File: src/rtl/mem_unit_if.sv
// ============================================================================
//  Module      : mem_unit_if
//  Description : Pipeline-request, data-memory and write-back signal bundle
//                for the load/store unit.
//  Revision    : 1.0
// ============================================================================
`default_nettype none

interface mem_unit_if;
    logic        req_valid;
    logic        req_we;
    logic [1:0]  req_size;
    logic        req_signed;
    logic [31:0] req_addr;
    logic [31:0] req_wdata;
    logic [2:0]  req_dest;

    logic        mem_req;
    logic        mem_we;
    logic [31:0] mem_addr;
    logic [3:0]  mem_be;
    logic [31:0] mem_wdata;
    logic [31:0] mem_rdata;
    logic        mem_ack;

    logic        stall;
    logic        wb_valid;
    logic [2:0]  wb_addr;
    logic [31:0] wb_data;
    logic        err_misalign;
    logic        err_timeout;

    modport slave (
        input  req_valid, req_we, req_size, req_signed, req_addr, req_wdata, req_dest,
        input  mem_rdata, mem_ack,
        output mem_req, mem_we, mem_addr, mem_be, mem_wdata,
        output stall, wb_valid, wb_addr, wb_data, err_misalign, err_timeout
    );

    modport master (
        output req_valid, req_we, req_size, req_signed, req_addr, req_wdata, req_dest,
        output mem_rdata, mem_ack,
        input  mem_req, mem_we, mem_addr, mem_be, mem_wdata,
        input  stall, wb_valid, wb_addr, wb_data, err_misalign, err_timeout
    );
endinterface

`default_nettype wire

File: src/rtl/mem_unit.sv
// ============================================================================
//  Module      : mem_unit
//  Description : Single-outstanding load/store unit with alignment checking,
//                byte-lane steering, load extension and ack timeout.
//  Revision    : 1.0
// ============================================================================
`default_nettype none

module mem_unit #(
    parameter int TIMEOUT = 15
) (
    input  wire logic   clk,
    input  wire logic   reset,
    mem_unit_if.slave   bus
);

    localparam int CNT_W = (TIMEOUT < 1) ? 1 : $clog2(TIMEOUT + 1);

    typedef enum logic [1:0] {
        ST_IDLE   = 2'd0,
        ST_ACCESS = 2'd1,
        ST_DONE   = 2'd2,
        ST_ERR    = 2'd3
    } state_t;

    state_t             r_state;
    state_t             w_state_next;
    logic [CNT_W-1:0]   r_cnt;
    logic [CNT_W-1:0]   w_cnt_inc;

    logic               r_we;
    logic               r_signed;
    logic [1:0]         r_size;
    logic [1:0]         r_lane;
    logic [2:0]         r_dest;
    logic [31:0]        r_addr;
    logic [3:0]         r_be;
    logic [31:0]        r_wdata;
    logic [31:0]        r_wb_data;
    logic [2:0]         r_wb_addr;
    logic               r_err_misalign;

    logic               w_misalign;
    logic               w_accept;
    logic               w_timeout;
    logic [3:0]         w_be;
    logic [31:0]        w_wdata;
    logic [7:0]         w_byte;
    logic [15:0]        w_half;
    logic [31:0]        w_load_data;

    assign w_misalign = (bus.req_size == 2'b11)
                      | ((bus.req_size == 2'b01) & bus.req_addr[0])
                      | ((bus.req_size == 2'b10) & (|bus.req_addr[1:0]));
    assign w_accept   = (r_state == ST_IDLE) & bus.req_valid & ~w_misalign;
    assign w_cnt_inc  = r_cnt + 1'b1;
    // Fires on the TIMEOUT-th consecutive wait cycle; an ack that cycle still wins.
    assign w_timeout  = (r_state == ST_ACCESS) & ~bus.mem_ack
                      & (w_cnt_inc == CNT_W'(TIMEOUT));

    always_comb begin
        w_be    = 4'b1111;
        w_wdata = bus.req_wdata;
        case (bus.req_size)
            2'b00: begin
                w_be    = 4'b0001 << bus.req_addr[1:0];
                w_wdata = {4{bus.req_wdata[7:0]}};
            end
            2'b01: begin
                w_be    = bus.req_addr[1] ? 4'b1100 : 4'b0011;
                w_wdata = {2{bus.req_wdata[15:0]}};
            end
            default: begin
                w_be    = 4'b1111;
                w_wdata = bus.req_wdata;
            end
        endcase
    end

    always_comb begin
        w_byte = bus.mem_rdata[7:0];
        case (r_lane)
            2'd1:    w_byte = bus.mem_rdata[15:8];
            2'd2:    w_byte = bus.mem_rdata[23:16];
            2'd3:    w_byte = bus.mem_rdata[31:24];
            default: w_byte = bus.mem_rdata[7:0];
        endcase
        w_half = r_lane[1] ? bus.mem_rdata[31:16] : bus.mem_rdata[15:0];
        case (r_size)
            2'b00:   w_load_data = {{24{r_signed & w_byte[7]}}, w_byte};
            2'b01:   w_load_data = {{16{r_signed & w_half[15]}}, w_half};
            default: w_load_data = bus.mem_rdata;
        endcase
    end

    always_comb begin
        w_state_next    = r_state;
        bus.stall       = 1'b0;
        bus.mem_req     = 1'b0;
        bus.wb_valid    = 1'b0;
        bus.err_timeout = 1'b0;
        case (r_state)
            ST_IDLE: begin
                bus.stall = reset & w_accept;
                if (w_accept) begin
                    w_state_next = ST_ACCESS;
                end
            end
            ST_ACCESS: begin
                bus.stall   = 1'b1;
                bus.mem_req = 1'b1;
                if (bus.mem_ack) begin
                    w_state_next = ST_DONE;
                end else if (w_timeout) begin
                    w_state_next = ST_ERR;
                end
            end
            ST_DONE: begin
                bus.wb_valid = ~r_we;
                w_state_next = ST_IDLE;
            end
            ST_ERR: begin
                bus.err_timeout = 1'b1;
                w_state_next    = ST_IDLE;
            end
            default: w_state_next = ST_IDLE;
        endcase
    end

    always_ff @(posedge clk or negedge reset) begin
        if (!reset) begin
            r_state        <= ST_IDLE;
            r_cnt          <= '0;
            r_we           <= 1'b0;
            r_signed       <= 1'b0;
            r_size         <= 2'b00;
            r_lane         <= 2'b00;
            r_dest         <= 3'd0;
            r_addr         <= 32'd0;
            r_be           <= 4'd0;
            r_wdata        <= 32'd0;
            r_wb_data      <= 32'd0;
            r_wb_addr      <= 3'd0;
            r_err_misalign <= 1'b0;
        end else begin
            r_state        <= w_state_next;
            r_err_misalign <= (r_state == ST_IDLE) & bus.req_valid & w_misalign;
            if (w_accept) begin
                r_cnt    <= '0;
                r_we     <= bus.req_we;
                r_signed <= bus.req_signed;
                r_size   <= bus.req_size;
                r_lane   <= bus.req_addr[1:0];
                r_dest   <= bus.req_dest;
                r_addr   <= {bus.req_addr[31:2], 2'b00};
                r_be     <= w_be;
                r_wdata  <= w_wdata;
            end else if ((r_state == ST_ACCESS) && !bus.mem_ack) begin
                r_cnt <= w_cnt_inc;
            end
            // Write-back registers change only on load completion so they hold otherwise.
            if ((r_state == ST_ACCESS) && bus.mem_ack && !r_we) begin
                r_wb_data <= w_load_data;
                r_wb_addr <= r_dest;
            end
        end
    end

    assign bus.mem_we       = r_we;
    assign bus.mem_addr     = r_addr;
    assign bus.mem_be       = r_be;
    assign bus.mem_wdata    = r_wdata;
    assign bus.wb_data      = r_wb_data;
    assign bus.wb_addr      = r_wb_addr;
    assign bus.err_misalign = r_err_misalign;

endmodule

`default_nettype wire

File: src/flat_wrapper.sv
// flat-port wrapper written by rule: the top's interface ports become plain ports
module mem_unit_flat 
#(
    parameter int TIMEOUT = 15
)
  (clk, reset, bus_req_valid, bus_req_we, bus_req_size, bus_req_signed, bus_req_addr, bus_req_wdata, bus_req_dest, bus_mem_rdata, bus_mem_ack, bus_mem_req, bus_mem_we, bus_mem_addr, bus_mem_be, bus_mem_wdata, bus_stall, bus_wb_valid, bus_wb_addr, bus_wb_data, bus_err_misalign, bus_err_timeout);
  mem_unit_if bus_i ();
  input  wire logic clk;
  input  wire logic reset;
  input wire logic [$bits(bus_i.req_valid)-1:0] bus_req_valid;
  input wire logic [$bits(bus_i.req_we)-1:0] bus_req_we;
  input wire logic [$bits(bus_i.req_size)-1:0] bus_req_size;
  input wire logic [$bits(bus_i.req_signed)-1:0] bus_req_signed;
  input wire logic [$bits(bus_i.req_addr)-1:0] bus_req_addr;
  input wire logic [$bits(bus_i.req_wdata)-1:0] bus_req_wdata;
  input wire logic [$bits(bus_i.req_dest)-1:0] bus_req_dest;
  input wire logic [$bits(bus_i.mem_rdata)-1:0] bus_mem_rdata;
  input wire logic [$bits(bus_i.mem_ack)-1:0] bus_mem_ack;
  output wire logic [$bits(bus_i.mem_req)-1:0] bus_mem_req;
  output wire logic [$bits(bus_i.mem_we)-1:0] bus_mem_we;
  output wire logic [$bits(bus_i.mem_addr)-1:0] bus_mem_addr;
  output wire logic [$bits(bus_i.mem_be)-1:0] bus_mem_be;
  output wire logic [$bits(bus_i.mem_wdata)-1:0] bus_mem_wdata;
  output wire logic [$bits(bus_i.stall)-1:0] bus_stall;
  output wire logic [$bits(bus_i.wb_valid)-1:0] bus_wb_valid;
  output wire logic [$bits(bus_i.wb_addr)-1:0] bus_wb_addr;
  output wire logic [$bits(bus_i.wb_data)-1:0] bus_wb_data;
  output wire logic [$bits(bus_i.err_misalign)-1:0] bus_err_misalign;
  output wire logic [$bits(bus_i.err_timeout)-1:0] bus_err_timeout;
  assign bus_i.req_valid = bus_req_valid;
  assign bus_i.req_we = bus_req_we;
  assign bus_i.req_size = bus_req_size;
  assign bus_i.req_signed = bus_req_signed;
  assign bus_i.req_addr = bus_req_addr;
  assign bus_i.req_wdata = bus_req_wdata;
  assign bus_i.req_dest = bus_req_dest;
  assign bus_i.mem_rdata = bus_mem_rdata;
  assign bus_i.mem_ack = bus_mem_ack;
  assign bus_mem_req = bus_i.mem_req;
  assign bus_mem_we = bus_i.mem_we;
  assign bus_mem_addr = bus_i.mem_addr;
  assign bus_mem_be = bus_i.mem_be;
  assign bus_mem_wdata = bus_i.mem_wdata;
  assign bus_stall = bus_i.stall;
  assign bus_wb_valid = bus_i.wb_valid;
  assign bus_wb_addr = bus_i.wb_addr;
  assign bus_wb_data = bus_i.wb_data;
  assign bus_err_misalign = bus_i.err_misalign;
  assign bus_err_timeout = bus_i.err_timeout;
  mem_unit #(.TIMEOUT(TIMEOUT)) u_core (.clk(clk), .reset(reset), .bus(bus_i));
endmodule
File: config.mk
export PLATFORM = asap7
export DESIGN_NAME = mem_unit_flat
export DESIGN_NICKNAME = d
export VERILOG_FILES = /design/src/rtl/mem_unit_if.sv /design/src/rtl/mem_unit.sv /design/src/flat_wrapper.sv
export SDC_FILE = /design/constraint.sdc
export NUM_CORES = 1
export LEC_CHECK = 0
export BUFFER_PORTS_ARGS = -buffer_cell BUFx2_ASAP7_75t_R
export CAP_MARGIN = 15
export CORE_MARGIN = 3
export CORE_UTILIZATION = 58
export CORNER = BC
export DETAILED_ROUTE_END_ITERATION = 12
export GPL_ROUTABILITY_DRIVEN = 0
export GPL_TIMING_DRIVEN = 0
export PLACE_DENSITY = 0.88
export SLEW_MARGIN = 10
export SYNTH_ARGS = -nofsm -noshare
export SYNTH_HDL_FRONTEND = slang
export SYNTH_SLANG_ARGS = --single-unit
File: constraint.sdc
# times in ps, capacitances in fF
create_clock -name clk -period 323 [get_ports clk]
set_clock_uncertainty 10 [all_clocks]
set_input_delay 64.6 -clock clk [delete_from_list [all_inputs] [get_ports clk]]
set_output_delay 64.6 -clock clk [all_outputs]
set_load 5 [all_outputs]
==> impl_summary.md, run 1 <==
Setup path
In this run the worst setup path begins at u_core.r_state[1]$_DFFE_PN0P_. The worst flop-to-flop path endpoint is u_core.bus.wb_data[28]$_DFFE_PN0P_. The reg-to-reg setup timing slack is 116 ps.

The worst register-to-register path begins at u_core.r_size[0]$_DFFE_PN0P_. The launching element type of the critical path is a register. The highest net fanout along the worst path is 10.

Data on the critical path is required at its endpoint by 248 ps. The biggest cell delay along the critical path is 40 ps. Walking the worst path, the cells encountered are BUFx3, BUFx3, BUFx3, AND2x2, AO21x1, BUFx2.

The largest individual stage delay along the critical path comes from the cell DFFASRHQNx1_ASAP7_75t_R. Data on the critical path arrives at its endpoint at 238 ps. The cell type with the highest occurrence count on the critical path is BUFx3_ASAP7_75t_R. The endpoint kind of the worst setup timing path is an output pin.

The number of cells traversed by the worst register-to-register path is 5. The worst setup path is of the reg2out kind.

Timing
The total setup violations reported at the end of the flow is 0. The actual slew at the worst max-slew pin is 80.33 ps. After layout, the worst path uses 96.85% of the clock period. The max-slew violation total from the final report is 0. Hold timing on the final database bottoms out at a slack of 5.932 ps. Timing would allow up to 3197 MHz.

The final period demand of the worst path is 312.8 ps. The worst-case headroom to the max-slew limit is 74.90%. The hold violation total from the final report came to 0. Setup repair after global routing left no endpoint under its margin.

The summed negative setup slack over all endpoints is 0 ps.

CTS
In this run the number of H-tree levels came out at 4. The cell sitting at the root of the clock tree is a BUFx4_ASAP7_75t_R. Clock latency on the worst-skew pair, taken at its later pin, is 61 ps. After clock tree synthesis, the setup repair step added 0 buffers. The CTS clock-pin slew for the worst setup and hold paths is 11 ps.

The number of buffers between clock root and the deepest sink is 2. TritonCTS built the clock tree. TritonCTS created 17 clock buffers.

The number of sinks on the clock net is 117.

Layout
The antenna diode instance count is 0. The post-layout net count is 1171. Once layout is done, the placed cells without fillers occupy 128.8 um2. Compared with the post-synthesis result, the final layout area differs by 29.81%.

After the flow finishes, the layout carries non-filler instances totaling 1171. The share of cells above drive strength 1 is 45.68%. Fill cells in the final layout number 875.

Synth
For this run, the number of Yosys warnings is 1. Of all cell types, the one taking the most synthesized area is DFFASRHQNx1_ASAP7_75t_R. Summing the areas of all fa, ha and maj instances in the mapped netlist gives 0% of the synthesized area. The number of distinct library cells after synthesis is 35.

The synthesized area per cell is 0.1390 um2. By area, the combinational part of the netlist is dominated by compound AO/OA/AOI/OAI gates. After synthesis, the cell types taking the most area are DFFASRHQNx1_ASAP7_75t_R (45%), AO21x1_ASAP7_75t_R (7.8%), OA21x2_ASAP7_75t_R (7.1%).

In the synthesized netlist the dominant register cell turns out to be DFFASRHQNx1_ASAP7_75t_R. Ranked by instance count, the synthesized netlist is headed by INVx1_ASAP7_75t_R (123), DFFASRHQNx1_ASAP7_75t_R (117), AO21x1_ASAP7_75t_R (89). The most instantiated library cell after synthesis is INVx1_ASAP7_75t_R. The synthesized netlist devotes 30.26% of its cell area to compound gates.

Summing the areas of all xor and xnor instances in the mapped netlist gives 0.3232% of the synthesized area. The post-synthesis register bit count is 117. The number of instances in the synthesized netlist is 714. After synthesis, the largest area contributor takes up 44.69% of total cell area. The sequential cell area fraction in the yosys report is 44.69%. After synthesis the cells add up to 99.25 um2. The proportion of register bits with asynchronous set or reset after synthesis is 100.0%. The basic-gate share of the synthesized area counting and, or, nand and nor cells is 14.07%.

Placed design
Detailed placement ended at an HPWL of 2348 um. In this run the cell area measured after placement is 123.2 um2. The count of port buffers added during placement is 212.

The number of placed cells counting well taps is 1139.

Detailed routing
Using the TritonRoute via totals, the vias-per-cell ratio works out to 6.954. The initial DRC count is 267. The average wire per standard cell is 2.479 um.

Across all layers, the routed design uses 8143 vias. The post-detailed-route count of antenna-violating nets is 0. The length of the first detailed-routing pass in iterations is 4.

In the routed design, unresolved DRC markers number 0. Summed over all layers, the routed wires come to 2903 um.

Global routing
For this run the aggregate overflow at the end of global routing stands at 0. The number of global-route vias before repair came to 7626. The maximum number of pins on one net before global-route repair is 53. The wire length of the first global-routing pass is 4280 um. Global routing used 9.437% of the available tracks.

Min path
The worst hold path was traced through 2 stages. The end of the worst hold path is u_core.r_dest[2]$_DFFE_PN0P_. The worst hold path begins at bus_req_dest[2].

In this run the worst hold path is classified as in2reg.

Pwr
The standby leakage power is 64.94 nW. VDD sags by at most 6.007 mV. The total power divided by cell area is 22950 nW/um2.

Floorplan
In this run the standard cell core region covers 165.1 um2. The initial core utilization is 60.10%. The placement row count is 47. The die covers 364.1 um2. The horizontal extent of the die is 19.08 um. The number of top-level design ports is 216. The die height is 19.08 um.

Run
The tool flagged a number of max-cap violations equal to 0.

Status
The flow ran to the end, and the final reports show no timing, DRC or antenna violations.
-- report_power, final --
part | internal (W) | total, W | leakage [nW] | switching [W]
clock network | 0.000428 | 0.000677 | 5.08 | 0.000248
registers | 0.000793 | 0.000893 | 13.7 | 0.000100
logic | 0.000592 | 0.00139 | 46.1 | 0.000795
total | 0.00181 | 0.00296 | 64.9 | 0.00114
-- registers in the layout (all words and copies together), names as in the netlist --
register                 count
u_core.bus.mem_we            1
u_core.bus.mem_addr         30
u_core.bus.mem_be            4
u_core.r_state               2
u_core.r_dest                3
u_core.bus.err_misalign      1
u_core.bus.wb_addr           3
u_core.r_size                2
u_core.r_signed              1
u_core.bus.wb_data          32
u_core.bus.mem_wdata        32
u_core.r_lane                2
u_core.r_cnt                 4
-- cells by family after synthesis --
logic type,count (synthesis)
buffers and inverters,180
XOR/XNOR,2
AO/OA/AOI/OAI,258
AND/OR/NAND/NOR,155
flip-flops,117
other,2
-- layer usage --
layer	vias to the layer above	GRT usage (%)	routed length [um]
M2	4264	17.27	810
M5	7	5.117	241
M3	754	16.78	1237
M1	2969	-	-
M7	-	0	0
M4	149	7.810	605
M6	0	0	8
-- timing repair --
action	in CTS	in global routing
hold buffers	1	0
resized for setup	1	0
endpoints found under the hold margin	7	0
endpoints found under the setup margin	1	1
-- cell usage in the layout, fill, tap and decap left out, types with 4 or more instances in the layout --
master,instances
BUFx3_ASAP7_75t_R,15
BUFx10_ASAP7_75t_R,16
AO31x2_ASAP7_75t_R,16
OR3x1_ASAP7_75t_R,15
OA211x2_ASAP7_75t_R,18
AOI221x1_ASAP7_75t_R,5
BUFx4f_ASAP7_75t_R,4
AOI22x1_ASAP7_75t_R,9
AND3x1_ASAP7_75t_R,7
OA21x2_ASAP7_75t_R,69
OA22x2_ASAP7_75t_R,4
AO221x1_ASAP7_75t_R,20
AND2x2_ASAP7_75t_R,65
BUFx2_ASAP7_75t_R,243
AO222x2_ASAP7_75t_R,4
TIEHIx1_ASAP7_75t_R,117
BUFx12_ASAP7_75t_R,5
DFFASRHQNx1_ASAP7_75t_R,117
INVx1_ASAP7_75t_R,123
OR2x2_ASAP7_75t_R,9
NAND2x1_ASAP7_75t_R,42
AO21x1_ASAP7_75t_R,89
AOI21x1_ASAP7_75t_R,16
OR4x1_ASAP7_75t_R,6
NOR2x1_ASAP7_75t_R,6
-- worst max-delay path by stage --
stage                     slack (ps)  cells past startpoint   endpoint
after global placement           -33                      3  bus_stall
after global routing               2                      6  bus_stall
after detailed placement          43                      7  bus_stall
final                             10                      6  bus_stall
after floorplan                   69                      6  bus_stall
after CTS                          8                      7  bus_stall
-- through the flow --
| step | util [%] | total power (W) | setup slack [ps] |
|---|---|---|---|
| after floorplan | - | 0.001923 | 68.74 |
| final | 78.01 | 0.002957 | 10.17 |
| after detailed placement | 74.61 | 0.002294 | 43.17 |
| after CTS | 78.06 | 0.002973 | 7.694 |
| after global placement | 74.21 | 0.002281 | -33.20 |
| after global routing | 78.01 | 0.003050 | 1.548 |
-- critical path, delay by kind of cell, from the launching register on --
kind / cells / cell delay [ps]
buffers and inverters: 4 / 93
DFF: 1 / 40
AOI/OAI and AO/OA: 1 / 16
and+or+nand+nor: 1 / 24
-- layout make-up --
type	instances	area, um2	area share [%]
multi-input cells	415	44.45	34.51
tie cells	119	5.205	4.040
clock inverters	8	0.7144	0.5545
plain buffers	53	4.841	3.757
inverters	126	5.555	4.312
well taps	94	2.741	2.128
repair buffers	215	16.18	12.56
clock buffers	24	4.782	3.712
flip-flops and latches	117	44.35	34.43
Power figures use the tool's default switching activity.
==> run 2: changes to the inputs <==
ABC_AREA = 1   (was default)
==> run 2 against run 1 <==
- cell count up 1.5%
- fmax is 2.5% higher
- count of clock-buffer cells in the layout shrank 1
- sequential cell count unchanged
- critical path type unchanged
- highest routed layer unchanged
==> impl_summary.md, run 2 <==
Floorplan
The core box area came to 159.0 um2 (was 165.1 um2). The number of top-level design ports came to 216 (unchanged). The horizontal extent of the die is 18.85 um (was 19.08 um). The initial core utilization is 60.26% (was 60.10%). The placement row count was 46 (was 47). The die height is 18.85 um (was 19.08 um). The die outline area is 355.3 um2 (was 364.1 um2).

CTS
The number of sinks on the clock net is 117 (unchanged). The number of buffers between clock root and the deepest sink is 2 (unchanged). The source-to-sink clock delay at the later pin of the worst-skew pair is 61 ps (about the same). The CTS buffer count is 17 (unchanged).

The clock tree from TritonCTS was built (unchanged). The number of H-tree levels came to 4 (unchanged). The cell at the root of the clock tree is BUFx4_ASAP7_75t_R (unchanged).

The CTS clock-pin slew for the worst setup and hold paths is 11 ps (about the same). The post-cts repair resize count is 0 (was 1).

Global routing
The total track usage is 8.961% (was 9.437%). The number of global-route vias before repair is 7105 (was 7626). The wire length of the first global-routing pass is 3962 um (was 4280 um).

The maximum number of pins on one net before global-route repair came to 53 (unchanged). The total grt overflow came to 0 (unchanged).

Status
Outcome: finished clean (unchanged).

Pwr
The total power divided by cell area is 22480 nW/um2 (was 22950 nW/um2). The sequential share of power is 31.8% (was 30.2%). The internal power contribution is 0.001681 W (was 0.001814 W). The switching portion of total power is 40.06% (was 38.66%). The net switching power figure was 0.001124 W (was 0.001143 W). The combinational power share came to 46.0% (was 46.9%). The total power draw was 0.002804 W (was 0.002957 W). The standby leakage power was 63.42 nW (was 64.94 nW).

The maximum VDD drop was 5.950 mV (was 6.007 mV). The fraction of power consumed by the clock network is 22.2% (was 22.9%).

Synth
The largest area contributor in the synthesized netlist is DFFASRHQNx1_ASAP7_75t_R (unchanged). The count of yosys warnings during synthesis is 1 (unchanged). The largest family of logic cells by synthesized area is compound AO/OA/AOI/OAI gates (unchanged). The number of distinct library cells after synthesis is 25 (was 35). The basic-gate share of the synthesized area counting and, or, nand and nor cells came to 20.90% (was 14.07%). The fraction of the mapped netlist area in compound gates is 21.91% (was 30.26%). Synth top area cells: DFFASRHQNx1_ASAP7_75t_R (46%), NAND2x1_ASAP7_75t_R (9.0%), OA21x2_ASAP7_75t_R (6.9%) (was DFFASRHQNx1_ASAP7_75t_R (45%), AO21x1_ASAP7_75t_R (7.8%), OA21x2_ASAP7_75t_R (7.1%)). The post-synthesis cell area is 95.78 um2 (was 99.25 um2). The most used flip-flop cell after synthesis is DFFASRHQNx1_ASAP7_75t_R (unchanged). The most instantiated library cell after synthesis is INVx1_ASAP7_75t_R (unchanged). The area share of the largest cell type after synthesis came to 46.31% (was 44.69%). Most frequent cells after synthesis: INVx1_ASAP7_75t_R (145), DFFASRHQNx1_ASAP7_75t_R (117), NAND2x1_ASAP7_75t_R (99) (was INVx1_ASAP7_75t_R (123), DFFASRHQNx1_ASAP7_75t_R (117), AO21x1_ASAP7_75t_R (89)). The sequential cell area fraction in the yosys report is 46.31% (was 44.69%).

The post-synthesis register bit count came to 117 (unchanged). The proportion of register bits with asynchronous set or reset after synthesis is 100.0% (unchanged). The adder-cell area share of the yosys netlist is 0% (unchanged). The synthesized area per cell was 0.1303 um2 (was 0.1390 um2). The number of instances in the synthesized netlist was 735 (was 714). The area share of xor/xnor cells in the synthesized design came to 0% (was 0.3232%).

Timing
The hold violation total from the final report was 0 (unchanged). The summed negative setup slack over all endpoints is 0 ps (unchanged). The final period demand of the worst path was 305.1 ps (was 312.8 ps). The worst-case headroom to the max-slew limit was 73.78% (was 74.90%).

RSZ-0062 raised after global routing: false (unchanged). The worst path setup slack after routing is 17.85 ps (was 10.17 ps). The total setup violations reported at the end of the flow is 0 (unchanged). The maximum clock frequency is 3277 MHz (was 3197 MHz). The max-slew violation total from the final report is 0 (unchanged). The actual slew at the worst max-slew pin is 83.90 ps (was 80.33 ps). The final worst-path cycle share was 94.47% (was 96.85%).

Setup path
Critical-path cell list: AND3x1, NAND3x1, BUFx3, INVx1, AO21x1, BUFx2 (was BUFx3, BUFx3, BUFx3, AND2x2, AO21x1, BUFx2). The reg-to-reg setup timing slack came to 110 ps (was 116 ps). The worst path required time is 248 ps (about the same). The worst flop-to-flop path endpoint was u_core.bus.wb_data[20]$_DFFE_PN0P_ (was u_core.bus.wb_data[28]$_DFFE_PN0P_). The number of cells traversed by the worst register-to-register path is 7 (was 5). The endpoint kind of the worst setup timing path is an output pin (unchanged).

The critical path start-end classification was reg2out (unchanged). The master of the slowest instance on the critical path is DFFASRHQNx1_ASAP7_75t_R (unchanged). The highest net fanout along the worst path is 10 (unchanged).

The launching element type of the critical path is a register (unchanged). The startpoint of the worst register-to-register path is u_core.r_state[1]$_DFFE_PN0P_ (was u_core.r_size[0]$_DFFE_PN0P_). The critical path data arrival time is 231 ps (was 238 ps). The biggest cell delay along the critical path is 52 ps (was 40 ps).

Run
The max-cap check violation count came to 0 (unchanged).

Detailed routing
The detailed-route wire length came to 2663 um (was 2903 um). The via-per-instance ratio is 6.278 (was 6.954). The initial DRC count is 180 (was 267).

The average wire per standard cell is 2.240 um (was 2.479 um). The M3 wire length is 1171 um (was 1237 um). The length of routed M4 wiring is 511 um (was 605 um).

The total vias in the final route is 7465 (was 8143). The length of the first detailed-routing pass in iterations is 4 (unchanged). The routed length on M2 is 735 um (was 810 um). The number of remaining DRC errors was 0 (unchanged). The post-detailed-route count of antenna-violating nets is 0 (unchanged).

Placed design
The pre-CTS worst setup slack came to 36.41 ps (was 43.17 ps). The count of port buffers added during placement is 212 (unchanged). The detailed placer's ending HPWL is 2186 um (was 2348 um).

Min path
The end of the worst hold path is u_core.bus.mem_addr[27]$_DFFE_PN0P_ (was u_core.r_dest[2]$_DFFE_PN0P_). The cell depth of the worst min-delay path came to 2 (unchanged). The type of the most critical hold path is in2reg (unchanged). The hold path startpoint is bus_req_addr[27] (was bus_req_dest[2]).

Layout
The share of cells above drive strength 1 is 36.46% (was 45.68%). The area growth from synthesis to layout is 30.23% (was 29.81%). Most frequent cells in the layout: BUFx2_ASAP7_75t_R (232), INVx1_ASAP7_75t_R (145), DFFASRHQNx1_ASAP7_75t_R (117), TIEHIx1_ASAP7_75t_R (117), NAND2x1_ASAP7_75t_R (99) (was BUFx2_ASAP7_75t_R (243), INVx1_ASAP7_75t_R (123), DFFASRHQNx1_ASAP7_75t_R (117), TIEHIx1_ASAP7_75t_R (117), AO21x1_ASAP7_75t_R (89)). The post-layout net count is 1193 (was 1171). The antenna diode instance count is 0 (unchanged). The number of filler instances in the final layout is 813 (was 875). The most common cell after layout, fill and taps aside is BUFx2_ASAP7_75t_R (unchanged).
run 2: worst max-delay path, delay by kind of cell (launching register included):
kind	cells	cell delay [ps]
flip-flops	1	52
AO/OA/AOI/OAI	1	17
AND/OR/NAND/NOR	2	41
buffers and inverters	3	57
run 2: metal layers:
layer | track usage, % | vias to the layer above | part of all wire [%]
M7 | 0 | - | 0
M6 | 0 | 0 | 0.30
M5 | 5.119 | 2 | 8.9
M4 | 7.831 | 141 | 19
M3 | 16.34 | 586 | 44
M2 | 15.33 | 3902 | 28
M1 | - | 2834 | -
run 2: worst max path at each step:
stage	endpoint	startpoint	slack [ps]
6_report	bus_stall	u_core.r_state[1]$_DFFE_PN0P_	18
4_1_cts	bus_stall	u_core.r_state[1]$_DFFE_PN0P_	15
2_1_floorplan	bus_stall	bus_req_size[1]	67
3_5_place_dp	bus_stall	bus_req_size[0]	36
3_3_place_gp	bus_stall	reset	-43
5_1_grt	bus_stall	u_core.r_state[1]$_DFFE_PN0P_	9
run 2: area by class of cell:
| cell class | instances | area [um2] | area share, % |
|---|---|---|---|
| buffer | 39 | 3.718 | 2.981 |
| timing repair buffer | 215 | 16.18 | 12.97 |
| tie | 119 | 5.205 | 4.173 |
| clock inverter | 7 | 0.5395 | 0.4325 |
| tap | 92 | 2.683 | 2.151 |
| inverter | 149 | 6.619 | 5.307 |
| multi-input combinational | 428 | 41.00 | 32.87 |
| sequential | 117 | 44.35 | 35.56 |
| clock buffer | 23 | 4.432 | 3.553 |
run 2: what timing repair did:
item,in CTS,in global routing
setup buffers,0,0
hold endpoints to repair,2,0
endpoints found under the setup margin,0,0
hold buffers,1,0
run 2: kinds of logic after synthesis:
| group | count (synthesis) |
|---|---|
| AO/OA/AOI/OAI | 204 |
| buffers and inverters | 188 |
| flip-flops | 117 |
| other | 2 |
| AND/OR/NAND/NOR | 224 |
run 2: power groups by stage:
stage	clock (W)	combinational [W]	sequential (W)
2_1_floorplan	0	0.000963	0.000887
3_3_place_gp	0	0.00129	0.000901
3_5_place_dp	0	0.00130	0.000900
4_1_cts	0.000622	0.00131	0.000891
5_1_grt	0.000645	0.00135	0.000900
6_report	0.000622	0.00129	0.000891
run 2: per-stage QoR:
| stage | instances | util [%] | hold WS [ps] | instance area [um2] |
|---|---|---|---|---|
| 2_1_floorplan | 852 | - | 36.32 | 100.9 |
| 3_3_place_gp | 1156 | 74.89 | 37.55 | 119.0 |
| 3_5_place_dp | 1158 | 75.30 | 37.65 | 119.7 |
| 4_1_cts | 1189 | 78.47 | 5.306 | 124.7 |
| 5_1_grt | 1189 | 78.47 | 3.419 | 124.7 |
| 6_report | 1189 | 78.47 | 6.490 | 124.7 |
==> run 3: changes to the inputs <==
BUFFER_PORTS_ARGS = default   (was -buffer_cell BUFx2_ASAP7_75t_R)
CORE_UTILIZATION = 60   (was 58)
DONT_BUFFER_PORTS = 1   (was default)
PLACE_DENSITY = 0.78   (was 0.88)
SLEW_MARGIN = 30   (was 10)
==> run 3 against run 2 <==
- via count fell by 8.5%
- first-iteration DRC count fell by 27%
- sequential cell count did not move
- global-route usage fell by 0.26 points
- count of clock-buffer cells in the layout rose by 2
- highest routed layer is now M5
==> impl_summary.md, run 3 (synthesized netlist as in run 2, its figures left out) <==
Status
Outcome: finished clean (unchanged).

Detailed routing
The routed length on M2 is 701 um (was 735 um). The initial DRC count is 131 (was 180). The post-detailed-route count of antenna-violating nets is 0 (unchanged). The via-per-instance ratio is 6.685 (was 6.278). The detailed-route wire length is 2562 um (was 2663 um). The total vias in the final route is 6832 (was 7465). The length of routed M4 wiring came to 554 um (was 511 um). The length of the first detailed-routing pass in iterations is 4 (unchanged).

The average wire per standard cell is 2.507 um (was 2.240 um). The M3 wire length is 1095 um (was 1171 um). The highest layer used for signal routing is M5 (was M6). The number of remaining DRC errors was 0 (unchanged).

Pwr
The switching portion of total power is 40.89% (was 40.06%). The sequential share of power is 34.3% (was 31.8%). The internal power contribution is 0.001538 W (was 0.001681 W). The total power divided by cell area is 23160 nW/um2 (was 22480 nW/um2). The maximum VDD drop is 5.936 mV (was 5.950 mV).

The net switching power figure was 0.001064 W (was 0.001124 W). The standby leakage power came to 55.27 nW (was 63.42 nW). The fraction of power consumed by the clock network is 24.4% (was 22.2%). The combinational power share is 41.3% (was 46.0%).

The total power draw is 0.002602 W (was 0.002804 W).

Floorplan
The initial core utilization is 62.65% (was 60.26%). The core box area is 152.9 um2 (was 159.0 um2). The placement row count is 45 (was 46). The number of top-level design ports was 216 (unchanged). The die height is 18.63 um (was 18.85 um). The horizontal extent of the die was 18.63 um (was 18.85 um). The die outline area is 347.2 um2 (was 355.3 um2).

Layout
The sequential standard cell area is 44.35 um2 (unchanged). The area used by multi-input combinational logic came to 41.00 um2 (unchanged). The share of cells above drive strength 1 is 25.21% (was 36.46%). The post-layout net count is 1027 (was 1193). The number of filler instances in the final layout came to 779 (was 813). The most common cell after layout, fill and taps aside was INVx1_ASAP7_75t_R (was BUFx2_ASAP7_75t_R). The end-of-flow core utilization was 73.50% (was 78.47%). The antenna diode instance count is 0 (unchanged). The area growth from synthesis to layout was 17.31% (was 30.23%). Most frequent cells in the layout: INVx1_ASAP7_75t_R (145), DFFASRHQNx1_ASAP7_75t_R (117), TIEHIx1_ASAP7_75t_R (117) (was BUFx2_ASAP7_75t_R (232), INVx1_ASAP7_75t_R (145), DFFASRHQNx1_ASAP7_75t_R (117), TIEHIx1_ASAP7_75t_R (117), NAND2x1_ASAP7_75t_R (99)).

Timing
The worst-case headroom to the max-slew limit is 44.16% (was 73.78%). The final period demand of the worst path is 294.8 ps (was 305.1 ps). The final worst-path cycle share is 91.26% (was 94.47%). The worst hold slack is 6.849 ps (was 6.490 ps). RSZ-0062 raised after global routing: false (unchanged).

The summed negative setup slack over all endpoints was 0 ps (unchanged). The worst path setup slack after routing came to 28.24 ps (was 17.85 ps). The max-slew violation total from the final report is 0 (unchanged).

The hold violation total from the final report is 0 (unchanged). The actual slew at the worst max-slew pin is 178.7 ps (was 83.90 ps). The total setup violations reported at the end of the flow is 0 (unchanged). The maximum clock frequency is 3393 MHz (was 3277 MHz).

Min path
The cell depth of the worst min-delay path is 2 (unchanged). The type of the most critical hold path is in2reg (unchanged).

Placed design
The pre-CTS worst setup slack was 54.02 ps (was 36.41 ps). The detailed placer's ending HPWL is 2041 um (was 2186 um). The count of port buffers added during placement is 0 (was 212).

CTS
The quantity of hold-fixing buffers added after cts is 48 (was 1). The number of buffers between clock root and the deepest sink is 2 (unchanged). The CTS buffer count is 17 (unchanged). The clock tree from TritonCTS is built (unchanged). The number of H-tree levels is 4 (unchanged). The CTS clock-pin slew for the worst setup and hold paths is 11 ps (about the same). The source-to-sink clock delay at the later pin of the worst-skew pair was 61 ps (about the same). The cell at the root of the clock tree is BUFx4_ASAP7_75t_R (unchanged).

The count of buffers added by post-CTS timing repair for setup is 0 (unchanged). The number of sinks on the clock net is 117 (unchanged).

Global routing
The total track usage is 8.703% (was 8.961%). The maximum number of pins on one net before global-route repair was 118 (was 53). The wire length of the first global-routing pass came to 3690 um (was 3962 um).

The total grt overflow is 0 (unchanged). The number of global-route vias before repair was 6365 (was 7105).

Setup path
The critical path data arrival time was 220 ps (was 231 ps). The worst path required time was 248 ps (about the same). The critical path start-end classification is reg2out (unchanged). The endpoint kind of the worst setup timing path is an output pin (unchanged). The number of cells traversed by the worst register-to-register path is 8 (was 7). The highest net fanout along the worst path was 10 (unchanged). The launching element type of the critical path is a register (unchanged).

Run
The max-cap check violation count is 0 (unchanged).
## run 3: cell count changes in the layout (fill, tap and decap cells not counted)
cell	previous run	this run
BUFx3_ASAP7_75t_R	10	9
BUFx16f_ASAP7_75t_R	2	0
BUFx8_ASAP7_75t_R	3	5
INVx5_ASAP7_75t_R	0	1
BUFx2_ASAP7_75t_R	232	69
INVx4_ASAP7_75t_R	3	2
INVx3_ASAP7_75t_R	6	5
## run 3: cell type report
class / instances / share of cell area (%)
buffer: 39 / 3.309
inverter: 149 / 5.892
timing repair buffer: 49 / 3.270
clock inverter: 6 / 0.4282
tie: 119 / 4.633
clock buffer: 25 / 4.166
sequential: 117 / 39.48
tap: 90 / 2.336
multi-input combinational: 428 / 36.49
## run 3: final timing paths
| path | slack, ps | startpoint | to |
|---|---|---|---|
| setup / recovery | 28 | u_core.r_state[1]$_DFFE_PN0P_ | bus_stall |
| hold / removal | 7 | bus_req_addr[24] | u_core.bus.mem_addr[24]$_DFFE_PN0P_ |
| setup reg to reg | 100 | u_core.r_state[0]$_DFFE_PN0P_ | u_core.bus.wb_data[20]$_DFFE_PN0P_ |
| hold reg to reg | 38 | u_core.r_cnt[3]$_DFFE_PN0P_ | u_core.r_state[1]$_DFFE_PN0P_ |
| max in group asynchronous | 230 | reset | u_core.bus.mem_addr[23]$_DFFE_PN0P_ |
| min in group asynchronous | 16 | reset | u_core.bus.wb_data[20]$_DFFE_PN0P_ |
## run 3: power by group through the flow
stage | Combinational [W] | Sequential [W] | Clock, W
global placement | 0.00105 | 0.000898 | 0
CTS | 0.00109 | 0.000892 | 0.000638
global route | 0.00113 | 0.000902 | 0.000656
detailed placement | 0.00106 | 0.000901 | 0
finish | 0.00108 | 0.000892 | 0.000635
floorplan | 0.000963 | 0.000887 | 0
## run 3: critical path, stage by stage (launching register included)
cell	delay (ps)
DFFASRHQNx1_ASAP7_75t_R	51
AND3x1_ASAP7_75t_R	22
NAND3x1_ASAP7_75t_R	19
BUFx3_ASAP7_75t_R	26
INVx1_ASAP7_75t_R	11
AO21x1_ASAP7_75t_R	28
## run 3: metrics by stage
stage	cell area (um2)	cells
after floorplan	100.9	852
after global routing	112.4	1022
final	112.4	1022
after detailed placement	103.5	942
after global placement	103.5	942
after CTS	112.3	1021
## run 3: layer usage
metal	vias to the layer above	track usage, %
M7	-	0
M2	3541	14.72
M6	0	0
M1	2503	-
M4	151	8.474
M3	637	15.77
M5	0	4.454
